--- src/rtl/sawtooth_seq_ctrl.sv ---
// Phase-accumulator sequencer for a 10-bit-address, 4-bit-select sawtooth LUT.
// Optional amplitude scaling is enabled by defining SAWTOOTH_AMP_SCALE_EN.
module sawtooth_seq_ctrl #(
  parameter int ACC_W   = 24,
  parameter int ADDR_W  = 10,
  parameter int SEL_W   = 4,
  parameter int SEL_MAX = 10,
  parameter int DATA_W  = 16
) (
  input  logic              i_clk,
  input  logic              i_rst_n,
  input  logic              i_start,
  input  logic              i_stop,
  input  logic [ACC_W-1:0]  i_fcw,
  input  logic              i_sel_wr,
  input  logic [SEL_W-1:0]  i_sel,
  input  logic [DATA_W-1:0] i_lut_data,
`ifdef SAWTOOTH_AMP_SCALE_EN
  input  logic [7:0]        i_amp,
`endif
  output logic [ADDR_W-1:0] o_lut_addr,
  output logic [SEL_W-1:0]  o_lut_sel,
  output logic [DATA_W-1:0] o_sample,
  output logic              o_valid,
  input  logic              i_ready,
  output logic              o_wrap,
  output logic              o_sel_err,
  output logic              o_busy,
  output logic              o_dbg_state
);

  localparam logic [0:0] ST_IDLE = 1'b0;
  localparam logic [0:0] ST_RUN  = 1'b1;
  localparam logic [SEL_W-1:0] SEL_MAX_V = SEL_W'(SEL_MAX);

  logic [0:0]        state_q, state_d;
  logic [ACC_W-1:0]  acc_q, acc_d;
  logic [ACC_W-1:0]  fcw_q, fcw_d;
  logic [SEL_W-1:0]  active_sel_q, active_sel_d;
  logic [SEL_W-1:0]  shadow_sel_q, shadow_sel_d;
  logic [DATA_W-1:0] sample_q, sample_d;
  logic              valid_q, valid_d;
  logic              sel_err_q, sel_err_d;
  logic              stop_pend_q, stop_pend_d;

  logic [ACC_W:0]    sum;
  logic              sel_legal;
  logic              advance;
  logic              wrap;
  logic [DATA_W-1:0] sample_calc;

`ifdef SAWTOOTH_AMP_SCALE_EN
  logic [7:0]        amp_q, amp_d;
  logic [DATA_W+7:0] prod;
  always_comb begin
    prod        = {8'b0, i_lut_data} * {{DATA_W{1'b0}}, amp_q};
    sample_calc = prod[DATA_W+7:8];
  end
`else
  assign sample_calc = i_lut_data;
`endif

  // Handshake: a sample transfers on a cycle where o_valid & i_ready; o_sample is
  // held stable while o_valid is high and i_ready is low, and the phase stalls with it.
  always_comb begin
    state_d      = state_q;
    acc_d        = acc_q;
    fcw_d        = fcw_q;
    active_sel_d = active_sel_q;
    sample_d     = sample_q;
    valid_d      = valid_q;
    stop_pend_d  = stop_pend_q;
`ifdef SAWTOOTH_AMP_SCALE_EN
    amp_d        = amp_q;
`endif
    sum          = {1'b0, acc_q} + {1'b0, fcw_q};
    sel_legal    = (i_sel <= SEL_MAX_V);
    shadow_sel_d = (i_sel_wr && sel_legal) ? i_sel : shadow_sel_q;
    sel_err_d    = i_sel_wr && !sel_legal;
    advance      = (state_q == ST_RUN) && (!valid_q || i_ready);
    wrap         = advance && sum[ACC_W];

    case (state_q)
      ST_IDLE: begin
        if (valid_q && i_ready) valid_d = 1'b0;
        if (i_start) begin
          acc_d        = '0;
          fcw_d        = i_fcw;
          active_sel_d = shadow_sel_q;
          stop_pend_d  = 1'b0;
          state_d      = ST_RUN;
`ifdef SAWTOOTH_AMP_SCALE_EN
          amp_d        = i_amp;
`endif
        end
      end
      ST_RUN: begin
        if (i_stop) stop_pend_d = 1'b1;
        if (advance) begin
          sample_d = sample_calc;
          valid_d  = 1'b1;
          acc_d    = sum[ACC_W-1:0];
        end
        // Parameter changes land only on the wrapping advance so a period is never torn.
        if (wrap) begin
          fcw_d        = i_fcw;
          active_sel_d = shadow_sel_d;
`ifdef SAWTOOTH_AMP_SCALE_EN
          amp_d        = i_amp;
`endif
          if (stop_pend_q || i_stop) begin
            state_d     = ST_IDLE;
            stop_pend_d = 1'b0;
          end
        end
      end
      default: state_d = ST_IDLE;
    endcase
  end

  always_ff @(posedge i_clk or negedge i_rst_n) begin
    if (!i_rst_n) begin
      state_q      <= ST_IDLE;
      acc_q        <= '0;
      fcw_q        <= '0;
      active_sel_q <= '0;
      shadow_sel_q <= '0;
      sample_q     <= '0;
      valid_q      <= 1'b0;
      sel_err_q    <= 1'b0;
      stop_pend_q  <= 1'b0;
`ifdef SAWTOOTH_AMP_SCALE_EN
      amp_q        <= '0;
`endif
    end else begin
      state_q      <= state_d;
      acc_q        <= acc_d;
      fcw_q        <= fcw_d;
      active_sel_q <= active_sel_d;
      shadow_sel_q <= shadow_sel_d;
      sample_q     <= sample_d;
      valid_q      <= valid_d;
      sel_err_q    <= sel_err_d;
      stop_pend_q  <= stop_pend_d;
`ifdef SAWTOOTH_AMP_SCALE_EN
      amp_q        <= amp_d;
`endif
    end
  end

  assign o_lut_addr  = acc_q[ACC_W-1 -: ADDR_W];
  assign o_lut_sel   = active_sel_q;
  assign o_sample    = sample_q;
  assign o_valid     = valid_q;
  assign o_wrap      = wrap;
  assign o_sel_err   = sel_err_q;
  assign o_busy      = (state_q == ST_RUN) || valid_q;
  assign o_dbg_state = state_q;

endmodule

--- config.mk ---
export PLATFORM = asap7
export DESIGN_NAME = sawtooth_seq_ctrl
export DESIGN_NICKNAME = d
export VERILOG_FILES = /design/src/rtl/sawtooth_seq_ctrl.sv
export SDC_FILE = /design/constraint.sdc
export NUM_CORES = 1
export LEC_CHECK = 0
export BUFFER_PORTS_ARGS = -buffer_cell BUFx4_ASAP7_75t_R
export CAP_MARGIN = 20
export CORE_MARGIN = 3
export CORE_UTILIZATION = 48
export CORNER = TC
export CTS_CLUSTER_SIZE = 25
export DETAILED_ROUTE_END_ITERATION = 10
export PLACE_DENSITY_LB_ADDON = 0.08
export RECOVER_POWER = 100
export SLEW_MARGIN = 30
export SYNTH_ARGS = -nofsm -noshare
export SYNTH_HDL_FRONTEND = slang
export SYNTH_SLANG_ARGS = --single-unit
--- constraint.sdc ---
# times in ps, capacitances in fF
create_clock -name i_clk -period 513 [get_ports i_clk]
set_clock_uncertainty 10 [all_clocks]
set_input_delay 25.65 -clock i_clk [delete_from_list [all_inputs] [get_ports i_clk]]
set_output_delay 25.65 -clock i_clk [all_outputs]
set_load 5 [all_outputs]
# After elaboration in Yosys (flattened, before gate mapping)

Index checks and enable logic that the tools add are counted.

$add $sub $neg: 1
Order comparisons: 1
Eq/ne operators: 4
Muxes and demuxes: 22
Bitwise operators: 1
Reductions and logical operators: 14

Operators with widths:

| cell               | number |
|---|---|
| $mux 24            | 4 |
| $pmux 24 s2        | 2 |
| $add 24x24->25     | 1 |
| $mux 4             | 3 |
| $mux 1             | 9 |
| $pmux 4 s2         | 1 |
| $reduce_and 2->1   | 4 |
| $ne 2x2->1 const B | 3 |
| $pmux 1 s2         | 3 |
| $logic_and 1x1->1  | 5 |
| $le 4x4->1 const B | 1 |
| $logic_or 1x1->1   | 3 |
| $logic_not 1->1    | 2 |
| $ne 2x1->1 const B | 1 |
| $not 1->1          | 1 |

Register bits: 76
Input bits: 50
Output and inout bits: 35

# Logic depth before layout (Yosys ltp)

Gate-level depths: netlist of run 1.

Depth in word-level cells: 6
Gate-level depth with buffers: 13
Mapped depth without buffers: 11

# Worst setup path after synthesis of run 1

OpenSTA, ideal clock, no wires.

Path type: reg-to-reg
Start: reg fcw_q[1]
End: reg fcw_q[22]
Library setup time: 21.7 ps
Arrival time: 415.7 ps
Required time: 481.3 ps
Slack: 65.6 ps
Cell stages (with the launch flop): 13
Path buffers: 1
Period minus slack after synthesis: 447.4 ps
Cells stage by stage: DFFASRHQNx1 INVx1 FAx1 MAJx2 MAJx2 OA21x2 OA21x2 OR3x1 AOI21x1 AND2x4 BUFx6f OR3x1 AND4x2

Cells in the longest elaborated chain, start to end: 4

Ends and longest elaborated chain:

| element                    | line | source |
|---|---|---|
| from (decl)                | 38   | `logic [ACC_W-1:0] fcw_q, fcw_d;` |
| from (signal assigned)     | 138  | `fcw_q <= fcw_d;` |
| $add 24x24->25             | 76   | `sum = {1'b0, acc_q} + {1'b0, fcw_q};` |
| $logic_and 1x1->1          | 81   | `wrap = advance && sum[ACC_W];` |
| $ne 2x2->1 (no line)       | --   |  |
| $reduce_and 2->1 (no line) | --   |  |

No other way between the ends.
A chain may end at the register's enable or synchronous reset.

# Final worst setup path of run 1

Start: reg acc_q[0]
End: out o_wrap

Cells in the longest elaborated chain, start to end: 2

Ends and longest elaborated chain:

| element                | line | source |
|---|---|---|
| from (decl)            | 37   | `logic [ACC_W-1:0] acc_q, acc_d;` |
| from (signal assigned) | 124  | `acc_q <= '0;` |
| from (signal assigned) | 137  | `acc_q <= acc_d;` |
| $add 24x24->25         | 76   |  |
| $logic_and 1x1->1      | 81   |  |
| to (decl)              | 26   | `output logic o_wrap,` |

No other way between the ends.

==> results of run 1 <==
registers in the layout, indices dropped and copies added (netlist names):
| signal | cells |
|---|---|
| o_lut_sel | 4 |
| o_sel_err | 1 |
| stop_pend_q | 1 |
| o_valid | 1 |
| o_sample | 16 |
| fcw_q | 24 |
| acc_q | 24 |
| shadow_sel_q | 4 |
| o_dbg_state | 1 |
worst max-delay path by stage:
stage | endpoint | from | slack (ps)
CTS | o_wrap | fcw_q[1] | 14
global route | o_wrap | acc_q[0] | 2
detailed placement | fcw_q[22] | acc_q[0] | 44
global placement | o_wrap | acc_q[0] | 47
finish | o_wrap | acc_q[0] | 19
floorplan | fcw_q[22] | fcw_q[1] | 66
power by group:
group	total (uW)	switching, uW	leakage [uW]	internal, uW
combinational	780	372	0.0702	409
clock	125	68.0	0.00229	56.7
sequential	367	115	0.0122	252
repair_timing:
action                                 4_1_cts  5_1_grt
setup endpoints to repair                    1        1
endpoints found under the hold margin      115        1
setup buffers                                2        1
hold buffers                                50        1
pin swaps                                    1        1
per-layer routing:
layer	vias up	global-route usage (%)
M2	3907	14.8
M1	2621	-
M7	-	0
M5	0	1.91
M4	53	2.52
M3	429	12.7
M6	0	0
cell usage after synthesis, types with 2 or more instances:
cell type,count
INVx1,81
DFFASRHQNx1,76
AND2x2,62
BUFx2,56
AND3x1,44
AO21x1,40
AOI211x1,32
MAJx2,30
OAI21x1,26
OA21x2,25
AND4x1,24
AO221x1,24
NAND2x1,23
XOR2x2,23
XNOR2x2,16
OR2x2,15
NOR2x1,14
OR3x1,14
OA211x2,8
OAI22x1,8
BUFx6f,5
NOR3x1,5
AOI21x1,4
OR4x1,4
AO32x1,3
BUFx3,3
BUFx4f,2
NAND3x1,2
OA22x2,2
XNOR2x1,2
cells by family (layout without fill, tap and decap cells):
family                   Yosys count  after routing  share of synthesized area (%)
adder cells (fa/ha/maj)           31             31                           4.57
XOR/XNOR                          41             41                           7.28
other                              1             76                         0.0482
buffers and inverters            147            246                           9.76
flip-flops                        76             76                           31.8
AND/OR/NAND/NOR                  211            211                           21.6
AO/OA/AOI/OAI                    179            179                           25.0
worst max-delay path, stage by stage (launching register included):
cell and delay [ps]:
DFFASRHQNx1 68, NOR2x1 19, FAx1 26, MAJx2 35
MAJx2 31, OA21x2 27, OA21x2 31, OR3x1 36
AOI21x1 20, AND2x4 31, OA21x2 32, BUFx4 33
area by class of cell:
cell class | count | area, sq um | area share (%)
timing repair buffer | 149 | 13.5 | 12.6
sequential | 76 | 28.8 | 27.0
inverter | 81 | 3.54 | 3.31
clock buffer | 12 | 1.47 | 1.38
tie | 76 | 3.32 | 3.11
clock inverter | 4 | 0.365 | 0.341
tap | 100 | 2.92 | 2.73
multi-input combinational | 462 | 53.0 | 49.6
stage by stage:
stage / worst slack, ps / total power [uW] / cells
after CTS: 13.7 / 1280 / 958
after detailed placement: 44.1 / 1140 / 890
after global routing: 1.94 / 1320 / 960
final: 18.6 / 1270 / 960
after floorplan: 65.6 / 1040 / 761
after global placement: 47.2 / 1130 / 890
==> out/metrics.yaml, run 1 <==
timing:
  relSlewSlack_pct: -8.42
  hold_ws_ps: 3.25
  setup_violations: 0
  hold_viol_final: 0
  finalMaxSlewViolations: 74
  rsz0062_at_grt: "false"
  max_freq_ghz: 2.02
  fin_crit_ps: 494
  worstMarginPinSlew_ps: 347
  finalCritPeriodShare_pct: 96.4
  setup-tns-final_ps: 0
placement:
  place.gp.congestion: 0.565
  placed_cell_area_sq_um: 101
  port_buffers: 84
  dp_hpwl_mm: 1.51
yosys:
  synth_ff_type: "DFFASRHQNx1"
  ys_seq_area_share_pct: 31.8
  async_flop_share_pct: 100
  synth_cells: 686
  yosys-top-cells-area: "DFFASRHQNx1 32%, AOI211x1 6.2%, AND2x2 6.0%"
  yosysWarnings: 1
  synth_cell_types: 43
  yosysTopAreaCell: "DFFASRHQNx1"
  synthDominantCellAreaShare_pct: 31.8
  syn_area_per_cell_sq_um: 0.132
  synth_seq_cells: 76
  netlist_area_sq_um: 90.7
clock_network:
  cts_tree: "done"
  cts-buffers-inserted: 9
  clk_latency_ps: 65
  cts-resized-gates: 0
  htree_levels: 3
  cts.clk_slew.worst_paths_ps: 27
  clock_sinks: 76
  cts-root-buf: "BUFx4"
  clockBufferDepth: 2
critical_path:
  cp_data_required_time_ps: 477
  worstSetupStartpointType: "register"
  r2r-start: "acc_q[0]"
  crit_type: "register to output pin"
  endpoint_kind: "output pin"
  r2r_cells: 12
  rr_endpoint: "o_lut_sel[3]"
  rrSetupSlack_ps: 58
  cp.arrival_ps: 459
  critical_path_peak_fanout: 10
hold_path:
  hold_start: "i_fcw[5]"
  hold_path_end: "fcw_q[5]"
  min_path_type: "input pin to register"
  hold_depth: 4
run:
  max_cap_violations: 0
final_layout:
  final_cell_area_sq_um: 107
  n_antenna_cell: 0
  mostFrequentLayoutCells: "92 x BUFx4, 81 x INVx1, 76 x DFFASRHQNx1, 76 x TIEHIx1, 62 x AND2x2"
  final_common_cell: "BUFx4"
  nets: 906
  utilization_pct: 57.7
  drive_gt1_share_pct: 41.2
  fillCellCount: 1003
  syn_to_final_growth_pct: 17.9
routing:
  vias: 7010
  wl_m4_um: 240
  drt-vias-per-instance: 7.30
  route.top_layer_used: "M5"
  m2_length_um: 824
  first_pass_iters: 4
  ant_nets: 0
  wirelength_mm: 2.15
  wl_m3_mm: 1.01
  drt-initial-drc-count: 157
  drc: 0
  wire_per_inst_um: 2.24
power_and_ir_drop:
  p_leak_uw: 0.0847
  power_density_nw_per_um2: 11900
  irDropWorstVdd_mv: 2.55
floorplanning:
  rows: 50
  num_io_pins: 85
  dieArea_sq_um: 390
  die_w_um: 19.7
  initial_core_util_pct: 49.0
  fp.dieH_um: 19.7
  core_sq_um: 185
global_routing:
  grt_pass1_vias: 6433
  grt_usage_pct: 6.55
  grt_pass1_wl_mm: 3.33
  overflow: 0
  grt_max_degree: 74
outcome:
  failed_checks: "max-slew violations"
  status: "finished, violations left"
No activity file was read; power rests on OpenSTA's default activity.
==> inputs of run 2 (changes only) <==
--- a/config.mk
+++ b/config.mk
@@ -12,7 +12,7 @@
 export CORNER = TC
 export CTS_CLUSTER_SIZE = 25
 export DETAILED_ROUTE_END_ITERATION = 10
-export PLACE_DENSITY_LB_ADDON = 0.08
+export PLACE_DENSITY = 0.69
 export RECOVER_POWER = 100
 export SLEW_MARGIN = 30
 export SYNTH_ARGS = -nofsm -noshare
==> run 2 against run 1 <==
  * Sequential share of layout area down 0.19 points
  * Wire length grew 0.47%
  * Sequential power about the same
  * Clock-buffer cell count stayed put
  * Design area grew 0.72%
  * Power is 0.86% higher
  * Cell count rose by 0.94%
  * The flow still finishes with violations (max-slew violations)
  * Worst hold slack hardly changed
  * Flip-flop and latch count unchanged
==> out/metrics.yaml, run 2 (synthesized netlist as in run 1, its figures left out) <==
final_layout:
  n_antenna_cell: 0
  regArea_sq_um: 28.8
  final_common_cell: "BUFx4"
  mostFrequentLayoutCells: "92 x BUFx4, 81 x INVx1, 76 x DFFASRHQNx1, 76 x TIEHIx1, 62 x AND2x2"
  final_cell_area_sq_um: 108
  drive_gt1_share_pct: 41.8
  syn_to_final_growth_pct: 18.7
  multi_input_area_sq_um: 53.2
  nets: 915
  fillCellCount: 972
  utilization_pct: 58.1
clock_network:
  cts-buffers-inserted: 9
  htree_levels: 3
  clock_sinks: 76
  clockBufferDepth: 2
  cts_tree: "done"
  clk_latency_ps: 66
  cts.clk_slew.worst_paths_ps: 27
  cts-root-buf: "BUFx4"
floorplanning:
  dieArea_sq_um: 390
  die_w_um: 19.7
  num_io_pins: 85
  fp.dieH_um: 19.7
  rows: 50
  initial_core_util_pct: 49.0
  core_sq_um: 185
timing:
  worstMarginPinSlew_ps: 362
  finalCritPeriodShare_pct: 97.2
  fin_crit_ps: 499
  hold_viol_final: 0
  finalMaxSlewViolations: 77
  relSlewSlack_pct: -13.0
  max_freq_ghz: 2.00
  setup_violations: 0
critical_path:
  critical_path_peak_fanout: 10
  cp_slowest_stage_delay_ps: 64
  endpoint_kind: "output pin"
  critPathSlowestCell: "DFFASRHQNx1"
  r2r-start: "fcw_q[0]"
  crit_end: "o_wrap"
  rrSetupSlack_ps: 36
  startpoint: "acc_q[1]"
  cp.arrival_ps: 463
  r2r_cells: 13
  worstSetupStartpointType: "register"
  cp_data_required_time_ps: 477
  cp_cell_sequence: "INVx1 > FAx1 > MAJx2 > MAJx2 > OA21x2 > OA21x2 > OR3x1 > AOI21x1 > AND2x6 > OA21x2 > BUFx4"
  crit_type: "register to output pin"
  rr_endpoint: "fcw_q[22]"
  crit_top_cell: "OA21x2"
power_and_ir_drop:
  irDropWorstVdd_mv: 2.88
  p_clk_share_pct: 10.0
  switching_share_pct: 43.6
  intPower_uw: 723
  pwr-share-seq_pct: 28.7
  p_leak_uw: 0.0862
  switching_power_uw: 560
  p_comb_share_pct: 61.3
  power_density_nw_per_um2: 11900
routing:
  ant_nets: 0
  drt-vias-per-instance: 7.29
  vias: 7066
  wire_per_inst_um: 2.23
  drc: 0
  drt-initial-drc-count: 234
  first_pass_iters: 6
  wirelength_mm: 2.16
placement:
  place.gp.congestion: 0.538
  placed_cell_area_sq_um: 101
  dp_hpwl_mm: 1.52
  port_buffers: 84
global_routing:
  grt_pass1_vias: 6266
  overflow: 0
  grt_usage_pct: 6.45
  grt_max_degree: 77
  grt_pass1_wl_mm: 3.27
run:
  max_cap_violations: 0
hold_path:
  hold_start: "i_fcw[16]"
  min_path_type: "input pin to register"
outcome:
  status: "finished, violations left"
  failed_checks: "max-slew violations"
-- run 2: power by group through the flow --
stage	clock network (uW)	registers [uW]	logic (uW)
global route	135	375	820
detailed placement	0	372	774
finish	128	368	787
global placement	0	369	763
CTS	129	367	784
floorplan	0	323	721
-- run 2: layout make-up --
class                   count  share of cell area [%]
clock buffers              12                    1.39
clock inverters             4                   0.325
well taps                 100                    2.71
multi-input cells         463                    49.4
flip-flops and latches     76                    26.8
tie cells                  76                    3.09
repair buffers            157                    13.1
inverters                  81                    3.29
-- run 2: stage by stage --
stage	worst slack [ps]	power [uW]	std cells	setup TNS (ps)	hold WS [ps]
floorplan	65.6	1040	761	0	-5.51
global placement	55.1	1130	892	0	44.3
detailed placement	49.2	1150	892	0	44.6
CTS	1.90	1280	961	0	0.354
global route	-0.879	1330	969	-0.879	0.669
finish	14.2	1280	969	0	3.21
-- run 2: worst max-delay path: cells and delay by family (launching register included) --
family | cells | cell delay, ps
flip-flops | 1 | 64
AND/OR/NAND/NOR | 2 | 69
adder cells (fa/ha/maj) | 3 | 97
buffers and inverters | 2 | 52
AO/OA/AOI/OAI | 4 | 110
-- run 2: worst min path at each step --
stage,cells past startpoint,end
final,4,fcw_q[16]
after global routing,4,fcw_q[17]
after CTS,4,fcw_q[16]
after detailed placement,2,o_sel_err
after global placement,2,o_sel_err
after floorplan,0,acc_q[0]
-- run 2: timing repair --
action	4_1_cts	5_1_grt
endpoints found under the setup margin	1	1
cloned	0	1
setup buffers	1	6
endpoints found under the hold margin	117	1
resized for setup	1	0
pin swaps	1	2
hold buffers	52	1
-- run 2: routing by layer --
| metal | up-vias | routed length [um] | global-route usage, % |
|---|---|---|---|
| M2 | 3929 | 795 | 14.2 |
| M3 | 428 | 1040 | 12.7 |
| M7 | - | 0 | 0 |
| M6 | 0 | 0 | 0 |
| M5 | 0 | 89 | 1.82 |
| M1 | 2640 | - | - |
| M4 | 69 | 234 | 2.63 |
==> inputs of run 3 (changes only) <==
--- a/config.mk
+++ b/config.mk
@@ -12,6 +12,7 @@
 export CORNER = TC
 export CTS_CLUSTER_SIZE = 25
 export DETAILED_ROUTE_END_ITERATION = 10
+export MAX_ROUTING_LAYER = M5
 export PLACE_DENSITY = 0.69
 export RECOVER_POWER = 100
 export SLEW_MARGIN = 30
==> run 3 against run 2 <==
  * The run still ends with max-slew violations unresolved
  * Via count is 0.25% lower
  * Wire length shrank 0.37%
  * Worst setup slack worse by 1.0 ps
  * Largest power group unchanged
  * Worst hold slack worse by 2.0 ps
  * Design area down 0.23%
  * Critical path depth did not move
  * Sequential power is essentially flat
  * Critical path type unchanged
  * Die area is the same
  * Register-to-register slack improved by 9.7 ps
  * Cell count shrank 0.21%
  * Sequential share of layout area is 0.062 points higher
==> out/metrics.yaml, run 3 (synthesized netlist as in run 1, its figures left out) <==
global_routing:
  grt_pass1_vias: 6432
  grt_pass1_wl_mm: 3.33
  grtUsagem4_pct: 2.40
  grt_util_m2_pct: 14.0
  grt_max_degree: 77
  grt_usage_pct: 8.47
  overflow: 0
  gr-usage-m3_pct: 13.0
  grt.busiest_layer: "M2"
timing:
  relSlewSlack_pct: -15.7
  finalCritPeriodShare_pct: 97.4
  setup_violations: 0
  hold_viol_final: 0
  hold_ws_ps: 1.18
  finalMaxSlewViolations: 77
  worstMarginPinSlew_ps: 370
  final.setup.worst_slack_ps: 13.1
  max_freq_ghz: 2.00
  fin_crit_ps: 500
final_layout:
  mostFrequentLayoutCells: "92 x BUFx4, 81 x INVx1, 76 x DFFASRHQNx1, 76 x TIEHIx1, 62 x AND2x2"
  nets: 913
  final_common_cell: "BUFx4"
  drive_gt1_share_pct: 41.6
  n_antenna_cell: 0
  final_cell_area_sq_um: 107
  syn_to_final_growth_pct: 18.5
  utilization_pct: 58.0
clock_network:
  cts_tree: "done"
  clock_sinks: 76
  clk_latency_ps: 66
  cts.clk_slew.worst_paths_ps: 28
  cts-buffers-inserted: 9
  cts-root-buf: "BUFx4"
  clockBufferDepth: 2
  htree_levels: 3
routing:
  wirelength_mm: 2.15
  first_pass_iters: 4
  drt-initial-drc-count: 122
  wire_per_inst_um: 2.22
  vias: 7048
  drc: 0
  ant_nets: 0
  drt-vias-per-instance: 7.29
floorplanning:
  initial_core_util_pct: 49.0
  core_sq_um: 185
  fp.dieH_um: 19.7
  die_w_um: 19.7
  num_io_pins: 85
  dieArea_sq_um: 390
  rows: 50
critical_path:
  endpoint_kind: "output pin"
  path_buf_inv: 2
  critPathSlowestCell: "DFFASRHQNx1"
  crit_top_cell: "OA21x2"
  critical_path_peak_fanout: 10
  cp.arrival_ps: 464
  cp_slowest_stage_delay_ps: 65
  crit_type: "register to output pin"
  critical_path.top_delay_family: "compound AO/OA/AOI/OAI gates"
  worstSetupStartpointType: "register"
  cp_data_required_time_ps: 477
  cp_cell_sequence: "INVx1 > FAx1 > MAJx2 > MAJx2 > OA21x2 > OA21x2 > OR3x1 > AOI21x1 > AND2x6 > OA21x2 > BUFx4"
placement:
  placed_cell_area_sq_um: 101
  dp_hpwl_mm: 1.51
  port_buffers: 84
  dpl_worst_slack_ps: 51.5
  place.gp.congestion: 0.586
power_and_ir_drop:
  total_power_uw: 1270
  irDropWorstVdd_mv: 2.86
  switching_share_pct: 44.2
  power_density_nw_per_um2: 11800
  pwr-share-seq_pct: 28.9
  p_leak_uw: 0.0857
  intPower_uw: 710
  switching_power_uw: 561
  p_clk_share_pct: 9.3
  p_comb_share_pct: 61.8
outcome:
  failed_checks: "max-slew violations"
  status: "finished, violations left"
hold_path:
  min_path_type: "input pin to register"
run:
  max_cap_violations: 0
run 3: repair_timing:
action                     CTS  global route
setup endpoints to repair    1             1
hold endpoints to repair   118            12
gates cloned                 0             1
pin swaps                    1             3
resized for setup            1             0
hold buffers                51             3
setup buffers                1             3
run 3: power by group through the flow:
stage | Sequential [uW] | Combinational (uW) | Clock (uW)
after CTS | 366 | 784 | 120
after global routing | 375 | 820 | 125
after global placement | 368 | 763 | 0
after floorplan | 323 | 721 | 0
final | 367 | 785 | 118
after detailed placement | 371 | 774 | 0
run 3: through the flow:
stage	setup TNS (ps)	instances
2_1_floorplan	0	761
3_3_place_gp	0	892
3_5_place_dp	0	892
4_1_cts	0	960
5_1_grt	-2.13	967
6_report	0	967
run 3: path summary, 6_finish.rpt:
| path | start | slack, ps | cells past startpoint | end |
|---|---|---|---|---|
| max in group asynchronous | i_rst_n | 367 | 3 | o_lut_sel[3] |
| setup / recovery | acc_q[1] | 13 | 11 | o_wrap |
| min in group asynchronous | i_rst_n | 44 | 3 | o_sample[5] |
| setup reg to reg | o_dbg_state | 46 | 6 | acc_q[11] |
| hold / removal | i_fcw[20] | 1 | 4 | fcw_q[20] |
| hold reg to reg | o_sample[1] | 59 | 2 | o_sample[1] |
run 3: tightest hold or removal path, delay by kind of cell:
family / cells / cell delay (ps)
buffers and inverters: 2 / 32
AND/OR/NAND/NOR: 1 / 21
AO/OA/AOI/OAI: 1 / 16
run 3: cell type report:
class	count	area, sq um
clock buffers	10	1.12
clock inverters	6	0.569
fillers	966	77.7
inverters	81	3.54
multi-input cells	463	53.2
flip-flops and latches	76	28.8
well taps	100	2.92
tie cells	76	3.32
repair buffers	155	14.0
run 3: metal layers:
metal  vias to the layer above  routed length [um]
M2                        3934                 799
M6                           0                   0
M5                           0                  99
M7                           -                   0
M4                          80                 214
M3                         399                1040
M1                        2635                   -
